--- src/rtl/serial_wide_adder_pkg.sv ---
// Shared definitions for the byte-serial wide adder: byte width, FSM states
// and the byte-index width helper.
package serial_add_pkg;

    localparam int BYTE_W = 8;

    typedef enum logic [1:0] {
        IDLE = 2'd0,
        RUN  = 2'd1,
        DONE = 2'd2
    } state_t;

    // A single-byte build would still need a 1-bit index register.
    function automatic int idx_width(input int nbytes);
        return (nbytes > 1) ? $clog2(nbytes) : 1;
    endfunction

endpackage

--- src/rtl/serial_wide_adder_if.sv ---
// Operand request and result handshakes of the byte-serial wide adder.
// Port ovf exists only when SERIAL_ADD_OVF_EN is defined.
interface serial_wide_adder_if #(
    parameter int NBYTES = 4
);
    localparam int W = serial_add_pkg::BYTE_W * NBYTES;

    logic         in_valid;
    logic         in_ready;
    logic [W-1:0] a;
    logic [W-1:0] b;
    logic         cin;
    logic         out_valid;
    logic         out_ready;
    logic [W-1:0] sum;
    logic         cout;
`ifdef SERIAL_ADD_OVF_EN
    logic         ovf;
`endif

    modport master (
        output in_valid, a, b, cin, out_ready,
        input  in_ready, out_valid, sum, cout
`ifdef SERIAL_ADD_OVF_EN
        , input ovf
`endif
    );

    modport slave (
        input  in_valid, a, b, cin, out_ready,
        output in_ready, out_valid, sum, cout
`ifdef SERIAL_ADD_OVF_EN
        , output ovf
`endif
    );

endinterface

--- src/rtl/serial_wide_adder_cla.sv ---
// Combinational 8-bit adder built from a per-bit propagate/generate carry chain.
module cla_add8 (
    input  logic [7:0] a8,
    input  logic [7:0] b8,
    input  logic       ci,
    output logic [7:0] s8,
    output logic       co
);

    logic [7:0] p;
    logic [7:0] g;
    logic [8:0] c;

    assign p = a8 ^ b8;
    assign g = a8 & b8;

    always_comb begin
        c[0] = ci;
        for (int i = 0; i < 8; i++) begin
            c[i+1] = g[i] | (p[i] & c[i]);
        end
    end

    assign s8 = p ^ c[7:0];
    assign co = c[8];

endmodule

--- src/rtl/serial_wide_adder.sv ---
// Byte-serial wide adder: one 8-bit CLA step per cycle, LSB byte first.
// Optional signed-overflow output enabled by defining SERIAL_ADD_OVF_EN.
module serial_wide_adder
    import serial_add_pkg::*;
#(
    parameter int NBYTES = 4
) (
    input  logic              clk,
    input  logic              rst,
    serial_wide_adder_if.slave bus
);

    localparam int W     = BYTE_W * NBYTES;
    localparam int IDX_W = idx_width(NBYTES);

    state_t             state, state_nxt;
    logic               in_ready, out_valid;
    logic               accept, last_step;

    logic [W-1:0]       a_sh, b_sh, sum_q;
    logic               carry_q, cout_q;
    logic [IDX_W-1:0]   idx_q;
    logic [BYTE_W-1:0]  s8;
    logic               co8;

    assign accept    = bus.in_valid && in_ready;
    assign last_step = (state == RUN) && (idx_q == IDX_W'(NBYTES - 1));

    // Operands shift down one byte per step, so the current byte is always at [7:0].
    cla_add8 u_cla (
        .a8 (a_sh[BYTE_W-1:0]),
        .b8 (b_sh[BYTE_W-1:0]),
        .ci (carry_q),
        .s8 (s8),
        .co (co8)
    );

    always_ff @(posedge clk or posedge rst) begin
        if (rst) begin
            state <= IDLE;
        end else begin
            state <= state_nxt;
        end
    end

    always_comb begin
        state_nxt = state;
        in_ready  = (state == IDLE);
        out_valid = (state == DONE);
        case (state)
            IDLE: if (bus.in_valid)  state_nxt = RUN;
            RUN:  if (last_step)     state_nxt = DONE;
            DONE: if (bus.out_ready) state_nxt = IDLE;
            default:                 state_nxt = IDLE;
        endcase
    end

    always_ff @(posedge clk or posedge rst) begin
        if (rst) begin
            a_sh    <= '0;
            b_sh    <= '0;
            sum_q   <= '0;
            carry_q <= 1'b0;
            cout_q  <= 1'b0;
            idx_q   <= '0;
        end else if (accept) begin
            a_sh    <= bus.a;
            b_sh    <= bus.b;
            sum_q   <= '0;
            carry_q <= bus.cin;
            cout_q  <= 1'b0;
            idx_q   <= '0;
        end else if (state == RUN) begin
            a_sh                         <= a_sh >> BYTE_W;
            b_sh                         <= b_sh >> BYTE_W;
            sum_q[BYTE_W*idx_q +: BYTE_W] <= s8;
            carry_q                      <= co8;
            idx_q                        <= idx_q + IDX_W'(1);
            if (last_step) begin
                cout_q <= co8;
            end
        end
    end

`ifdef SERIAL_ADD_OVF_EN
    logic ovf_q;

    // On the last step the low byte of each shift register is the top operand byte.
    always_ff @(posedge clk or posedge rst) begin
        if (rst) begin
            ovf_q <= 1'b0;
        end else if (accept) begin
            ovf_q <= 1'b0;
        end else if (last_step) begin
            ovf_q <= (a_sh[BYTE_W-1] == b_sh[BYTE_W-1]) && (s8[BYTE_W-1] != a_sh[BYTE_W-1]);
        end
    end

    assign bus.ovf = ovf_q;
`endif

    assign bus.in_ready  = in_ready;
    assign bus.out_valid = out_valid;
    assign bus.sum       = sum_q;
    assign bus.cout      = cout_q;

endmodule

--- src/flat_wrapper.sv ---
// flat-port wrapper written by rule: the top's interface ports become plain ports
module serial_wide_adder_flat import serial_add_pkg::*;
#(
    parameter int NBYTES = 4
)
  (clk, rst, bus_in_valid, bus_a, bus_b, bus_cin, bus_out_ready, bus_in_ready, bus_out_valid, bus_sum, bus_cout);
  serial_wide_adder_if #(.NBYTES(NBYTES)) bus_i ();
  input  logic clk;
  input  logic rst;
  input wire logic [$bits(bus_i.in_valid)-1:0] bus_in_valid;
  input wire logic [$bits(bus_i.a)-1:0] bus_a;
  input wire logic [$bits(bus_i.b)-1:0] bus_b;
  input wire logic [$bits(bus_i.cin)-1:0] bus_cin;
  input wire logic [$bits(bus_i.out_ready)-1:0] bus_out_ready;
  output wire logic [$bits(bus_i.in_ready)-1:0] bus_in_ready;
  output wire logic [$bits(bus_i.out_valid)-1:0] bus_out_valid;
  output wire logic [$bits(bus_i.sum)-1:0] bus_sum;
  output wire logic [$bits(bus_i.cout)-1:0] bus_cout;
  assign bus_i.in_valid = bus_in_valid;
  assign bus_i.a = bus_a;
  assign bus_i.b = bus_b;
  assign bus_i.cin = bus_cin;
  assign bus_i.out_ready = bus_out_ready;
  assign bus_in_ready = bus_i.in_ready;
  assign bus_out_valid = bus_i.out_valid;
  assign bus_sum = bus_i.sum;
  assign bus_cout = bus_i.cout;
  serial_wide_adder #(.NBYTES(NBYTES)) u_core (.clk(clk), .rst(rst), .bus(bus_i));
endmodule
--- config.mk ---
export PLATFORM = asap7
export DESIGN_NAME = serial_wide_adder_flat
export DESIGN_NICKNAME = d
export VERILOG_FILES = /design/src/rtl/serial_wide_adder_pkg.sv /design/src/rtl/serial_wide_adder_if.sv /design/src/rtl/serial_wide_adder_cla.sv /design/src/rtl/serial_wide_adder.sv /design/src/flat_wrapper.sv
export SDC_FILE = /design/constraint.sdc
export NUM_CORES = 1
export LEC_CHECK = 0
export ABC_AREA = 1
export BUFFER_PORTS_ARGS = -buffer_cell BUFx4_ASAP7_75t_R
export CAP_MARGIN = 0
export CELL_PAD_IN_SITES_DETAIL_PLACEMENT = 1
export CELL_PAD_IN_SITES_GLOBAL_PLACEMENT = 1
export CORE_MARGIN = 1
export CORE_UTILIZATION = 40
export CORNER = WC
export CTS_BUF_LIST = BUFx4_ASAP7_75t_R
export DETAILED_ROUTE_END_ITERATION = 16
export PLACE_DENSITY = 0.68
export SLEW_MARGIN = 10
export SYNTH_ARGS = -nofsm -noshare
export SYNTH_HDL_FRONTEND = slang
export SYNTH_HIERARCHICAL = 1
export SYNTH_MINIMUM_KEEP_SIZE = 0
export SYNTH_SLANG_ARGS = --single-unit
--- constraint.sdc ---
# times in ps, capacitances in fF
create_clock -name clk -period 1170 [get_ports clk]
set_input_delay 175.5 -clock clk [delete_from_list [all_inputs] [get_ports clk]]
set_output_delay 175.5 -clock clk [all_outputs]
set_load 1 [all_outputs]
==> impl_metrics.tcl, run 1 <==
set metrics [dict create \
    mostFrequentLayoutCells "113 x BUFx4_ASAP7_75t_R, 112 x INVx1_ASAP7_75t_R, 102 x DFFASRHQNx1_ASAP7_75t_R, 102 x TIEHIx1_ASAP7_75t_R, 81 x NAND2x2_ASAP7_75t_R" \
    netlist_instances 575 \
    final_hpwl_dp_um 1195 \
    net-switching-power_mw 0.2084 \
    min_delay_worst_type "reg -> reg" \
    clock_tree_sinks 102 \
    n_antenna_cell 0 \
    area_growth_from_synthesis_to_final_layout_pct 19.23 \
    timing.setup.tns_ps 0 \
    post_cts.repair.setup_buffers 0 \
    routed-wl-m3_um 855 \
    maxCapViolCount 0 \
    criticalPathCategory "reg -> reg" \
    worstPathMaxFanout 4 \
    worst-r2r-setup-slack_ps 327 \
    crit_path_cell_trace "INVx1 -> FAx1 -> INVx3 -> FAx1 -> INVx3 -> FAx1 -> INVx3 -> FAx1 -> INVx3 -> FAx1 -> INVx3 -> FAx1 -> INVx3 -> FAx1 -> INVx3 -> FAx1 -> INVx3 -> INVx1 -> AOI21x1 -> NAND2x1 -> OAI21x1" \
    ys_seq_area_share_pct 44.97 \
    post_route_cells_drive_above_1_share_pct 29.73 \
    cpMaxStageDelayCell "FAx1_ASAP7_75t_R" \
    avgViaCountPerCell 5.702 \
    ys_seq_elements 102 \
    crit-reg2reg-capture "u_core/bus.sum[7]$_DFFE_PP0P_" \
    timing.final.max_slew_violations 0 \
    routed-via-count 5046 \
    ys_warn_count 34 \
    detail_route.drc_violations 0 \
    final_hold_viol_count 0 \
    design_power_total_mw 0.4270 \
    post_synth_instance_area_um2 85.98 \
    yosys.cell_types.count 21 \
    global_route.overflow_total 0 \
    floorplan.die.width_um 16.66 \
    power.leakage_nw 993.2 \
    syn_avg_cell_area_um2 0.1495 \
    route.top_layer_used "M5" \
    io_pins 104 \
    final_period_minus_worst_setup_slack_ps 842.8 \
    routedLengthm2_um 590 \
    critPathCaptureType "flip-flop" \
    critPathTopFamily "adder cells" \
    gr-usage-all-layers_pct 7.393 \
    clkPwrFrac_pct 9.7 \
    clk_latency_ps 97 \
    clock.fmax_mhz 1186 \
    path_buf_inv 10 \
    clock_tree_buffer_depth 2 \
    dieArea_um2 277.6 \
    rsz0062_at_grt "no" \
    cts_repair_resize_count 0 \
    cts-root-buf "BUFx4_ASAP7_75t_R" \
    wirelength_um 1582 \
    cts-hold-fix-buffers 0 \
    p_seq_share_pct 32.1 \
    arrival_time_at_the_worst_endpoint_ps 905 \
    most_common_library_cell_in_the_layout_ignoring_fill_and_taps "BUFx4_ASAP7_75t_R" \
    post_drt_wl_per_cell_um 1.788 \
    drtIter0Drc 55 \
    finish.utilization_pct 48.05 \
    initial_utilization_pct 40.30 \
    largest_net_degree_at_the_start_of_global_routing 70 \
    status "finished, final reports clean" \
    worst-slew-pin-transition_ps 262.8 \
    die_h_um 16.66 \
    drtPass1Iterations 3 \
    cts_tree "built" \
    max_clock_skew_ps 7.480 \
    vdd_ir_max_mv 1.603 \
    reg2reg_depth 21 \
    fp.coreArea_um2 213.4 \
    power_density_nw_per_um2 4165 \
    relSlewSlack_pct 17.88 \
    via_count_of_the_first_global_routing_pass 5306 \
    htree_num_levels 3 \
    final_nets 849 \
    cts.reportedPaths.clkPinSlew_ps 44 \
    std_cell_rows 54 \
    timing.critical_path.slowest_cell_delay_ps 94 \
    cell_count_of_the_worst_hold_path 1 \
    cts_made_buffers 9 \
    grt_pass1_wl_um 2649 \
    sw_frac_of_total_pct 48.82 \
    timing.rr.start "u_core/b_sh[0]$_DFFE_PP0P_" \
    cp_required_ps 1232 \
    setup.worst_path.start_class "flip-flop" \
    dr_wl_m4_um 90 \
    gp_congestion 0.5480 \
    hold_path_end "u_core/bus.sum[5]$_DFFE_PP0P_" \
    timing.hold.worst.start "u_core/bus.sum[5]$_DFFE_PP0P_" \
    numPortBuffers 103 \
    finalCritPeriodShare_pct 72.04 \
    cell_internal_pwr_mw 0.2175 \
    setup_viol 0 \
    power_frac_comb_pct 58.2 \
    final_antenna_net_count 0 \
]
==> synth_stat cells, drive strengths merged <==
library cell  number  share of area (%)
NAND2            136                 19
INV              131                7.2
DFFASRHQN        102                 45
AOI21             58                7.9
NOR2              57                6.1
OAI21             37                5.0
BUF               23                4.1
AO22              16                2.4
FA                 8                1.9
AO21               3               0.31
NAND3              2               0.53
AND2               1               0.10
TIEHI              1              0.051
==> logic make-up (layout without fill, tap and decap cells) <==
| family | count (synthesis) | count (layout) | synth area share (%) |
|---|---|---|---|
| compound gates | 114 | 114 | 15.64 |
| flops | 102 | 102 | 44.97 |
| other cells | 1 | 102 | 0.05087 |
| simple gates | 196 | 196 | 26.10 |
| buf+inv | 154 | 255 | 11.34 |
| fa+ha+maj | 8 | 8 | 1.899 |
==> registers in the layout (all words and copies together) (netlist names) <==
signal           cells
u_core/carry_q       1
u_core/a_sh         32
u_core/idx_q         2
u_core/b_sh         32
u_core/state         2
u_core/bus.sum      32
u_core/bus.cout      1
==> worst max-delay path by stage <==
stage               cells past startpoint  slack [ps]                  startpoint                              to
detailed placement                     21         330  u_core/b_sh[0]$_DFFE_PP0P_   u_core/bus.sum[7]$_DFFE_PP0P_
floorplan                              21         371  u_core/b_sh[0]$_DFFE_PP0P_  u_core/bus.sum[31]$_DFFE_PP0P_
CTS                                    21         320  u_core/b_sh[0]$_DFFE_PP0P_   u_core/bus.sum[7]$_DFFE_PP0P_
global route                           21         287  u_core/b_sh[0]$_DFFE_PP0P_   u_core/bus.sum[7]$_DFFE_PP0P_
global placement                       21         346  u_core/b_sh[0]$_DFFE_PP0P_   u_core/bus.sum[7]$_DFFE_PP0P_
finish                                 21         327  u_core/b_sh[0]$_DFFE_PP0P_   u_core/bus.sum[7]$_DFFE_PP0P_
==> per-layer routing <==
layer / track usage, % / vias to the layer above
M1: - / 1980
M2: 15.38 / 2821
M3: 16.21 / 188
M4: 2.088 / 57
M5: 2.164 / 0
M6: 0 / 0
M7: 0 / -
==> cell type report <==
class                   instances  area, um2
fillers                      1389      110.9
flip-flops and latches        102      38.67
multi-input cells             318      37.51
repair buffers                108      10.96
inverters                     131      6.284
tie cells                     102      4.461
well taps                     108      3.149
clock buffers                  10      1.021
clock inverters                 6     0.4520
==> power groups by stage <==
stage	Sequential (mW)	Combinational, mW	Clock (mW)
after detailed placement	0.140	0.252	0
after CTS	0.138	0.253	0.0427
final	0.137	0.249	0.0413
after global placement	0.139	0.249	0
after global routing	0.139	0.265	0.0447
after floorplan	0.137	0.222	0
==> through the flow <==
| stage | area, um2 | hold WS [ps] | instances | setup slack [ps] |
|---|---|---|---|---|
| 2_1_floorplan | 90.40 | 79.12 | 676 | 371.0 |
| 3_3_place_gp | 101.0 | 82.30 | 869 | 346.2 |
| 3_5_place_dp | 101.0 | 82.98 | 869 | 329.6 |
| 4_1_cts | 102.5 | 82.16 | 885 | 320.1 |
| 5_1_grt | 102.5 | 83.37 | 885 | 287.0 |
| 6_report | 102.5 | 80.61 | 885 | 327.2 |
(Power assumes the default switching activity.)
==> inputs of run 2 (changes only) <==
--- a/config.mk
+++ b/config.mk
@@ -15,7 +15,7 @@
 export CORNER = WC
 export CTS_BUF_LIST = BUFx4_ASAP7_75t_R
 export DETAILED_ROUTE_END_ITERATION = 16
-export PLACE_DENSITY = 0.68
+export PLACE_DENSITY = 0.71
 export SLEW_MARGIN = 10
 export SYNTH_ARGS = -nofsm -noshare
 export SYNTH_HDL_FRONTEND = slang
==> constraint.sdc (replaced) <==
# times in ps, capacitances in fF
create_clock -name clk -period 700 [get_ports clk]
set_input_delay 105 -clock clk [delete_from_list [all_inputs] [get_ports clk]]
set_output_delay 105 -clock clk [all_outputs]
set_load 1 [all_outputs]
==> run 2 against run 1 <==
Compared with the run above:
- the run now ends with setup timing unresolved
- total power is 70% higher
- fmax up 0.83%
- cell count grew 1.2%
- critical path type unchanged
- largest power group unchanged
==> impl_metrics.tcl, run 2 (synthesized netlist as in run 1, its figures left out) <==
set metrics [dict create \
    finalCritPeriodShare_pct 119.4 \
    cts-root-buf "BUFx4_ASAP7_75t_R" \
    final.setup.worst_slack_ps -135.9 \
    cp_required_ps 761 \
    fp.coreArea_um2 213.4 \
    detail_route.drc_violations 0 \
    routed-wl-m3_um 840 \
    routedLengthm2_um 608 \
    hold_path_end "u_core/a_sh[24]$_DFFE_PP0P_" \
    cell_count_of_the_worst_hold_path 2 \
    worst-slew-pin-transition_ps 246.8 \
    drtIter0Drc 76 \
    maxCapViolCount 0 \
    failed_checks "setup timing" \
    clock.fmax_mhz 1196 \
    critPathCaptureType "flip-flop" \
    arrival_time_at_the_worst_endpoint_ps 896 \
    htree_num_levels 3 \
    area_growth_from_synthesis_to_final_layout_pct 20.77 \
    timing.hold.worst.start "bus_a[24]" \
    die_h_um 16.66 \
    floorplan.die.width_um 16.66 \
    final_period_minus_worst_setup_slack_ps 835.9 \
    fillers 1400 \
    largest_net_degree_at_the_start_of_global_routing 64 \
    via_count_of_the_first_global_routing_pass 5446 \
    numPortBuffers 103 \
    worstPathMaxFanout 4 \
    relSlewSlack_pct 22.87 \
    setup.worst_path.start_class "flip-flop" \
    reg2reg_depth 21 \
    clock_tree_sinks 102 \
    fin_area_um2 103.8 \
    vdd_ir_max_mv 2.124 \
    crit-reg2reg-capture "u_core/bus.sum[31]$_DFFE_PP0P_" \
    criticalPathCategory "reg -> reg" \
    max_clock_skew_ps 7.240 \
    avgViaCountPerCell 5.671 \
    timing.final.max_slew_violations 0 \
    most_common_library_cell_in_the_layout_ignoring_fill_and_taps "BUFx4_ASAP7_75t_R" \
    wirelength_um 1602 \
    power_density_nw_per_um2 6974 \
    timing.rr.start "u_core/a_sh[0]$_DFFE_PP0P_" \
    setup_viol 14 \
    final_nets 860 \
    finish.utilization_pct 48.67 \
    status "finished, violations left" \
    rsz0062_at_grt "yes" \
    gr-usage-all-layers_pct 7.533 \
    final_antenna_net_count 0 \
    dieArea_um2 277.6 \
    min_delay_worst_type "in -> reg" \
    gp_congestion 0.5505 \
    routed-via-count 5081 \
    final_hpwl_dp_um 1260 \
    post_cts.repair.setup_buffers 0 \
    initial_utilization_pct 40.30 \
    fin_hold_ws_ps 42.47 \
    place_area_um2 102.2 \
    std_cell_rows 54 \
    mostFrequentLayoutCells "115 x BUFx4_ASAP7_75t_R, 106 x INVx1_ASAP7_75t_R, 102 x DFFASRHQNx1_ASAP7_75t_R, 102 x TIEHIx1_ASAP7_75t_R, 82 x NAND2x2_ASAP7_75t_R" \
    drtPass1Iterations 3 \
    cts.reportedPaths.clkPinSlew_ps 45 \
    clk_latency_ps 96 \
    cts_tree "built" \
    worst-r2r-setup-slack_ps -136 \
    power.leakage_nw 1025 \
    post_drt_wl_per_cell_um 1.788 \
    clock_tree_buffer_depth 2 \
    grt_pass1_wl_um 2705 \
    final_hold_viol_count 0 \
    cts_made_buffers 9 \
    dr_wl_m4_um 96 \
    post_route_cells_drive_above_1_share_pct 31.60 \
    io_pins 104 \
    n_antenna_cell 0 \
    design_power_total_mw 0.7241 \
    global_route.overflow_total 0 \
]
run 2: power breakdown:
| part | switching (mW) | internal [mW] |
|---|---|---|
| sequential | 0.0367 | 0.193 |
| clock | 0.0432 | 0.0260 |
| combinational | 0.270 | 0.154 |
| total | 0.350 | 0.373 |
run 2: area by class of cell:
class	count	area (um2)	area share [%]
Sequential cell	102	38.67	37.24
Multi-Input combinational cell	318	37.57	36.18
Timing Repair Buffer	119	12.10	11.65
Inverter	131	6.371	6.136
Tie cell	102	4.461	4.297
Tap cell	108	3.149	3.033
Clock buffer	12	1.225	1.179
Clock inverter	4	0.2916	0.2808
run 2: how the worst max path moves through the flow:
stage | depth (start not counted) | startpoint | endpoint | slack, ps
5_1_grt | 21 | u_core/a_sh[0]$_DFFE_PP0P_ | u_core/bus.sum[31]$_DFFE_PP0P_ | -182
4_1_cts | 21 | u_core/a_sh[0]$_DFFE_PP0P_ | u_core/bus.sum[31]$_DFFE_PP0P_ | -138
3_3_place_gp | 21 | u_core/a_sh[0]$_DFFE_PP0P_ | u_core/bus.sum[31]$_DFFE_PP0P_ | -118
6_report | 21 | u_core/a_sh[0]$_DFFE_PP0P_ | u_core/bus.sum[31]$_DFFE_PP0P_ | -136
2_1_floorplan | 21 | u_core/b_sh[0]$_DFFE_PP0P_ | u_core/bus.sum[31]$_DFFE_PP0P_ | -92
3_5_place_dp | 21 | u_core/a_sh[0]$_DFFE_PP0P_ | u_core/bus.sum[31]$_DFFE_PP0P_ | -137
run 2: timing repair:
item | CTS | global route
hold buffers | 0 | 0
pin swaps | 9 | 2
endpoints found under the hold margin | 0 | 0
gates resized for setup | 4 | 0
setup endpoints to repair | 14 | 14
run 2: metal layers:
metal  up-vias  GRT usage [%]  part of all wire, %
M3         181          15.88                   52
M7           -              0                    0
M5           0          2.091                  3.5
M4          53          2.551                  6.0
M2        2844          16.17                   38
M1        2003              -                    -
M6           0              0                    0
run 2: stage by stage:
step	setup TNS (ps)	std cells	setup slack, ps
3_3_place_gp	-746.5	880	-118.5
4_1_cts	-957.7	896	-137.8
5_1_grt	-1505	896	-181.7
6_report	-943.2	896	-135.9
3_5_place_dp	-941.6	880	-137.4
2_1_floorplan	-470.4	676	-92.18
run 2: critical path: stages (launching register included):
cell and delay (ps):
DFFASRHQNx1_ASAP7_75t_R 95, INVx2_ASAP7_75t_R 21, FAx1_ASAP7_75t_R 51, INVx3_ASAP7_75t_R 21, FAx1_ASAP7_75t_R 46, INVx3_ASAP7_75t_R 20, FAx1_ASAP7_75t_R 45, INVx3_ASAP7_75t_R 21
FAx1_ASAP7_75t_R 47, INVx3_ASAP7_75t_R 21, FAx1_ASAP7_75t_R 46, INVx3_ASAP7_75t_R 21, FAx1_ASAP7_75t_R 47, INVx3_ASAP7_75t_R 21, FAx1_ASAP7_75t_R 48, INVx3_ASAP7_75t_R 21
FAx1_ASAP7_75t_R 94, INVx3_ASAP7_75t_R 21, INVx2_ASAP7_75t_R 13, AOI21x1_ASAP7_75t_R 38, NAND2x1_ASAP7_75t_R 27, OAI21x1_ASAP7_75t_R 15
==> inputs of run 3 (changes only) <==
--- a/config.mk
+++ b/config.mk
@@ -11,11 +11,12 @@
 export CELL_PAD_IN_SITES_DETAIL_PLACEMENT = 1
 export CELL_PAD_IN_SITES_GLOBAL_PLACEMENT = 1
 export CORE_MARGIN = 1
-export CORE_UTILIZATION = 40
+export CORE_UTILIZATION = 43
 export CORNER = WC
 export CTS_BUF_LIST = BUFx4_ASAP7_75t_R
 export DETAILED_ROUTE_END_ITERATION = 16
-export PLACE_DENSITY = 0.71
+export GPL_TIMING_DRIVEN = 0
+export PLACE_DENSITY = 0.76
 export SLEW_MARGIN = 10
 export SYNTH_ARGS = -nofsm -noshare
 export SYNTH_HDL_FRONTEND = slang
==> constraint.sdc (replaced) <==
# times in ps, capacitances in fF
create_clock -name clk -period 700 [get_ports clk]
set_input_delay 70 -clock clk [delete_from_list [all_inputs] [get_ports clk]]
set_output_delay 70 -clock clk [all_outputs]
set_load 1 [all_outputs]
==> run 3 against run 2 <==
Compared with the run above:
- the flow still finishes with violations (setup timing)
- largest power group unchanged
- global-route usage is 0.39 points higher
- via count increased by 0.26%
- total power grew 3.1%
- sequential cell count unchanged
- register-to-register slack got worse by 4 ps
==> impl_metrics.tcl, run 3 (synthesized netlist as in run 1, its figures left out) <==
set metrics [dict create \
    status "finished, violations left" \
    failed_checks "setup timing" \
    io_pins 104 \
    place_worst_setup_slack_ps -143.5 \
    htree_num_levels 3 \
    fillers 1358 \
    wirelength_um 1582 \
    n_antenna_cell 0 \
    clock.fmax_mhz 1190 \
    setup_viol 11 \
    worst-slew-pin-transition_ps 188.7 \
    floorplan.die.width_um 16.14 \
    final_cells 911 \
    gp_congestion 0.5477 \
    critPathCaptureType "flip-flop" \
    setup.worst_path.start_class "flip-flop" \
    min_delay_worst_type "in -> reg" \
    die_h_um 16.14 \
    max_clock_skew_ps 7.280 \
    final_hpwl_dp_um 1315 \
    clock_tree_sinks 102 \
    post_drt_wl_per_cell_um 1.737 \
    relSlewSlack_pct 41.04 \
    mostFrequentLayoutCells "113 x BUFx4_ASAP7_75t_R, 105 x INVx1_ASAP7_75t_R, 102 x DFFASRHQNx1_ASAP7_75t_R, 102 x TIEHIx1_ASAP7_75t_R, 81 x NAND2x2_ASAP7_75t_R" \
    power_density_nw_per_um2 6969 \
    std_cell_rows 52 \
    dieArea_um2 260.5 \
    gr-usage-all-layers_pct 7.920 \
    final_antenna_net_count 0 \
    rsz0062_at_grt "yes" \
    maxCapViolCount 0 \
    largest_net_degree_at_the_start_of_global_routing 36 \
    placedCellCount 886 \
    vdd_ir_max_mv 1.919 \
    final_nets 879 \
    initial_utilization_pct 43.45 \
    power.leakage_nw 1110 \
    clock_tree_buffer_depth 2 \
    fp.coreArea_um2 197.9 \
    final_hold_viol_count 0 \
    global_route.overflow_total 0 \
    cp_required_ps 762 \
    avgViaCountPerCell 5.592 \
    fin_hold_ws_ps 5.439 \
    worstPathMaxFanout 4 \
    drtIter0Drc 90 \
    drtPass1Iterations 3 \
    detail_route.drc_violations 0 \
    routed-via-count 5094 \
    cts_tree "built" \
    post_route_cells_drive_above_1_share_pct 33.21 \
    finalCritPeriodShare_pct 120.0 \
    clk_latency_ps 97 \
    cts.reportedPaths.clkPinSlew_ps 46 \
    criticalPathCategory "reg -> reg" \
    numPortBuffers 103 \
    arrival_time_at_the_worst_endpoint_ps 903 \
    design_power_total_mw 0.7469 \
    cts_made_buffers 9 \
    cts-root-buf "BUFx4_ASAP7_75t_R" \
    final.setup.worst_slack_ps -140.1 \
    via_count_of_the_first_global_routing_pass 5379 \
    most_common_library_cell_in_the_layout_ignoring_fill_and_taps "BUFx4_ASAP7_75t_R" \
    timing.setup.tns_ps -865.7 \
    grt_pass1_wl_um 2667 \
    area_growth_from_synthesis_to_final_layout_pct 24.66 \
    final_period_minus_worst_setup_slack_ps 840.1 \
    timing.final.max_slew_violations 0 \
]
[run 3: per-layer routing]
layer | track usage [%] | vias up | share of wire [%] | wire, um
M1 | - | 2040 | - | -
M2 | 17.28 | 2815 | 38 | 603
M3 | 16.71 | 192 | 52 | 823
M4 | 2.205 | 47 | 6.5 | 103
M5 | 2.384 | 0 | 3.2 | 51
M6 | 0 | 0 | 0 | 0
M7 | 0 | - | 0 | 0
[run 3: final timing paths]
path / start / endpoint / slack (ps) / cells past startpoint
hold / removal: bus_a[0] / u_core/a_sh[0]$_DFFE_PP0P_ / 5 / 3
min in group asynchronous: rst / u_core/bus.sum[31]$_DFFE_PP0P_ / 13 / 3
max in group asynchronous: rst / u_core/a_sh[23]$_DFFE_PP0P_ / 561 / 5
setup / recovery: u_core/a_sh[0]$_DFFE_PP0P_ / u_core/bus.sum[31]$_DFFE_PP0P_ / -140 / 21
hold reg to reg: u_core/bus.sum[31]$_DFFE_PP0P_ / u_core/bus.sum[31]$_DFFE_PP0P_ / 81 / 1
setup reg to reg: u_core/a_sh[0]$_DFFE_PP0P_ / u_core/bus.sum[31]$_DFFE_PP0P_ / -140 / 21
[run 3: power breakdown]
| part | switching [mW] | internal, mW | leakage, nW | total [mW] |
|---|---|---|---|---|
| registers | 0.0354 | 0.193 | 211 | 0.229 |
| clock network | 0.0450 | 0.0231 | 23.2 | 0.0682 |
| logic | 0.276 | 0.173 | 877 | 0.450 |
| total | 0.357 | 0.389 | 1110 | 0.747 |
[run 3: area by class of cell]
class	instances	area (um2)	area share (%)
Clock buffer	10	1.021	0.9522
Multi-Input combinational cell	318	37.51	35.00
Inverter	131	6.371	5.945
Tie cell	102	4.461	4.163
Tap cell	104	3.033	2.830
Buffer	23	3.528	3.292
Clock inverter	6	0.4520	0.4217
Timing Repair Buffer	115	12.13	11.32
Sequential cell	102	38.67	36.08
[run 3: timing repair]
item / 4_1_cts / 5_1_grt
setup endpoints to repair: 14 / 14
hold endpoints to repair: 5 / 5
pin swaps: 8 / 3
setup buffers: 2 / 1
gates cloned: 0 / 0
resized for setup: 2 / 0
hold buffers: 1 / 5
[run 3: critical path, cell delays in order (launching register included)]
cell                     delay (ps)
DFFASRHQNx1_ASAP7_75t_R          95
INVx2_ASAP7_75t_R                23
FAx1_ASAP7_75t_R                 48
INVx3_ASAP7_75t_R                20
FAx1_ASAP7_75t_R                 45
INVx3_ASAP7_75t_R                20
FAx1_ASAP7_75t_R                 46
INVx3_ASAP7_75t_R                20
FAx1_ASAP7_75t_R                 48
INVx3_ASAP7_75t_R                21
FAx1_ASAP7_75t_R                 46
INVx3_ASAP7_75t_R                20
FAx1_ASAP7_75t_R                 46
INVx3_ASAP7_75t_R                21
FAx1_ASAP7_75t_R                 46
INVx3_ASAP7_75t_R                22
FAx1_ASAP7_75t_R                 94
INVx3_ASAP7_75t_R                21
INVx2_ASAP7_75t_R                13
AOI21x1_ASAP7_75t_R              44
NAND2x1_ASAP7_75t_R              29
OAI21x1_ASAP7_75t_R              15
[run 3: per-stage QoR]
| stage | cell area [um2] | util, % |
|---|---|---|
| finish | 107.2 | 54.16 |
| CTS | 106.7 | 53.94 |
| floorplan | 90.47 | - |
| detailed placement | 105.0 | 53.07 |
| global route | 107.2 | 54.16 |
| global placement | 104.0 | 52.56 |
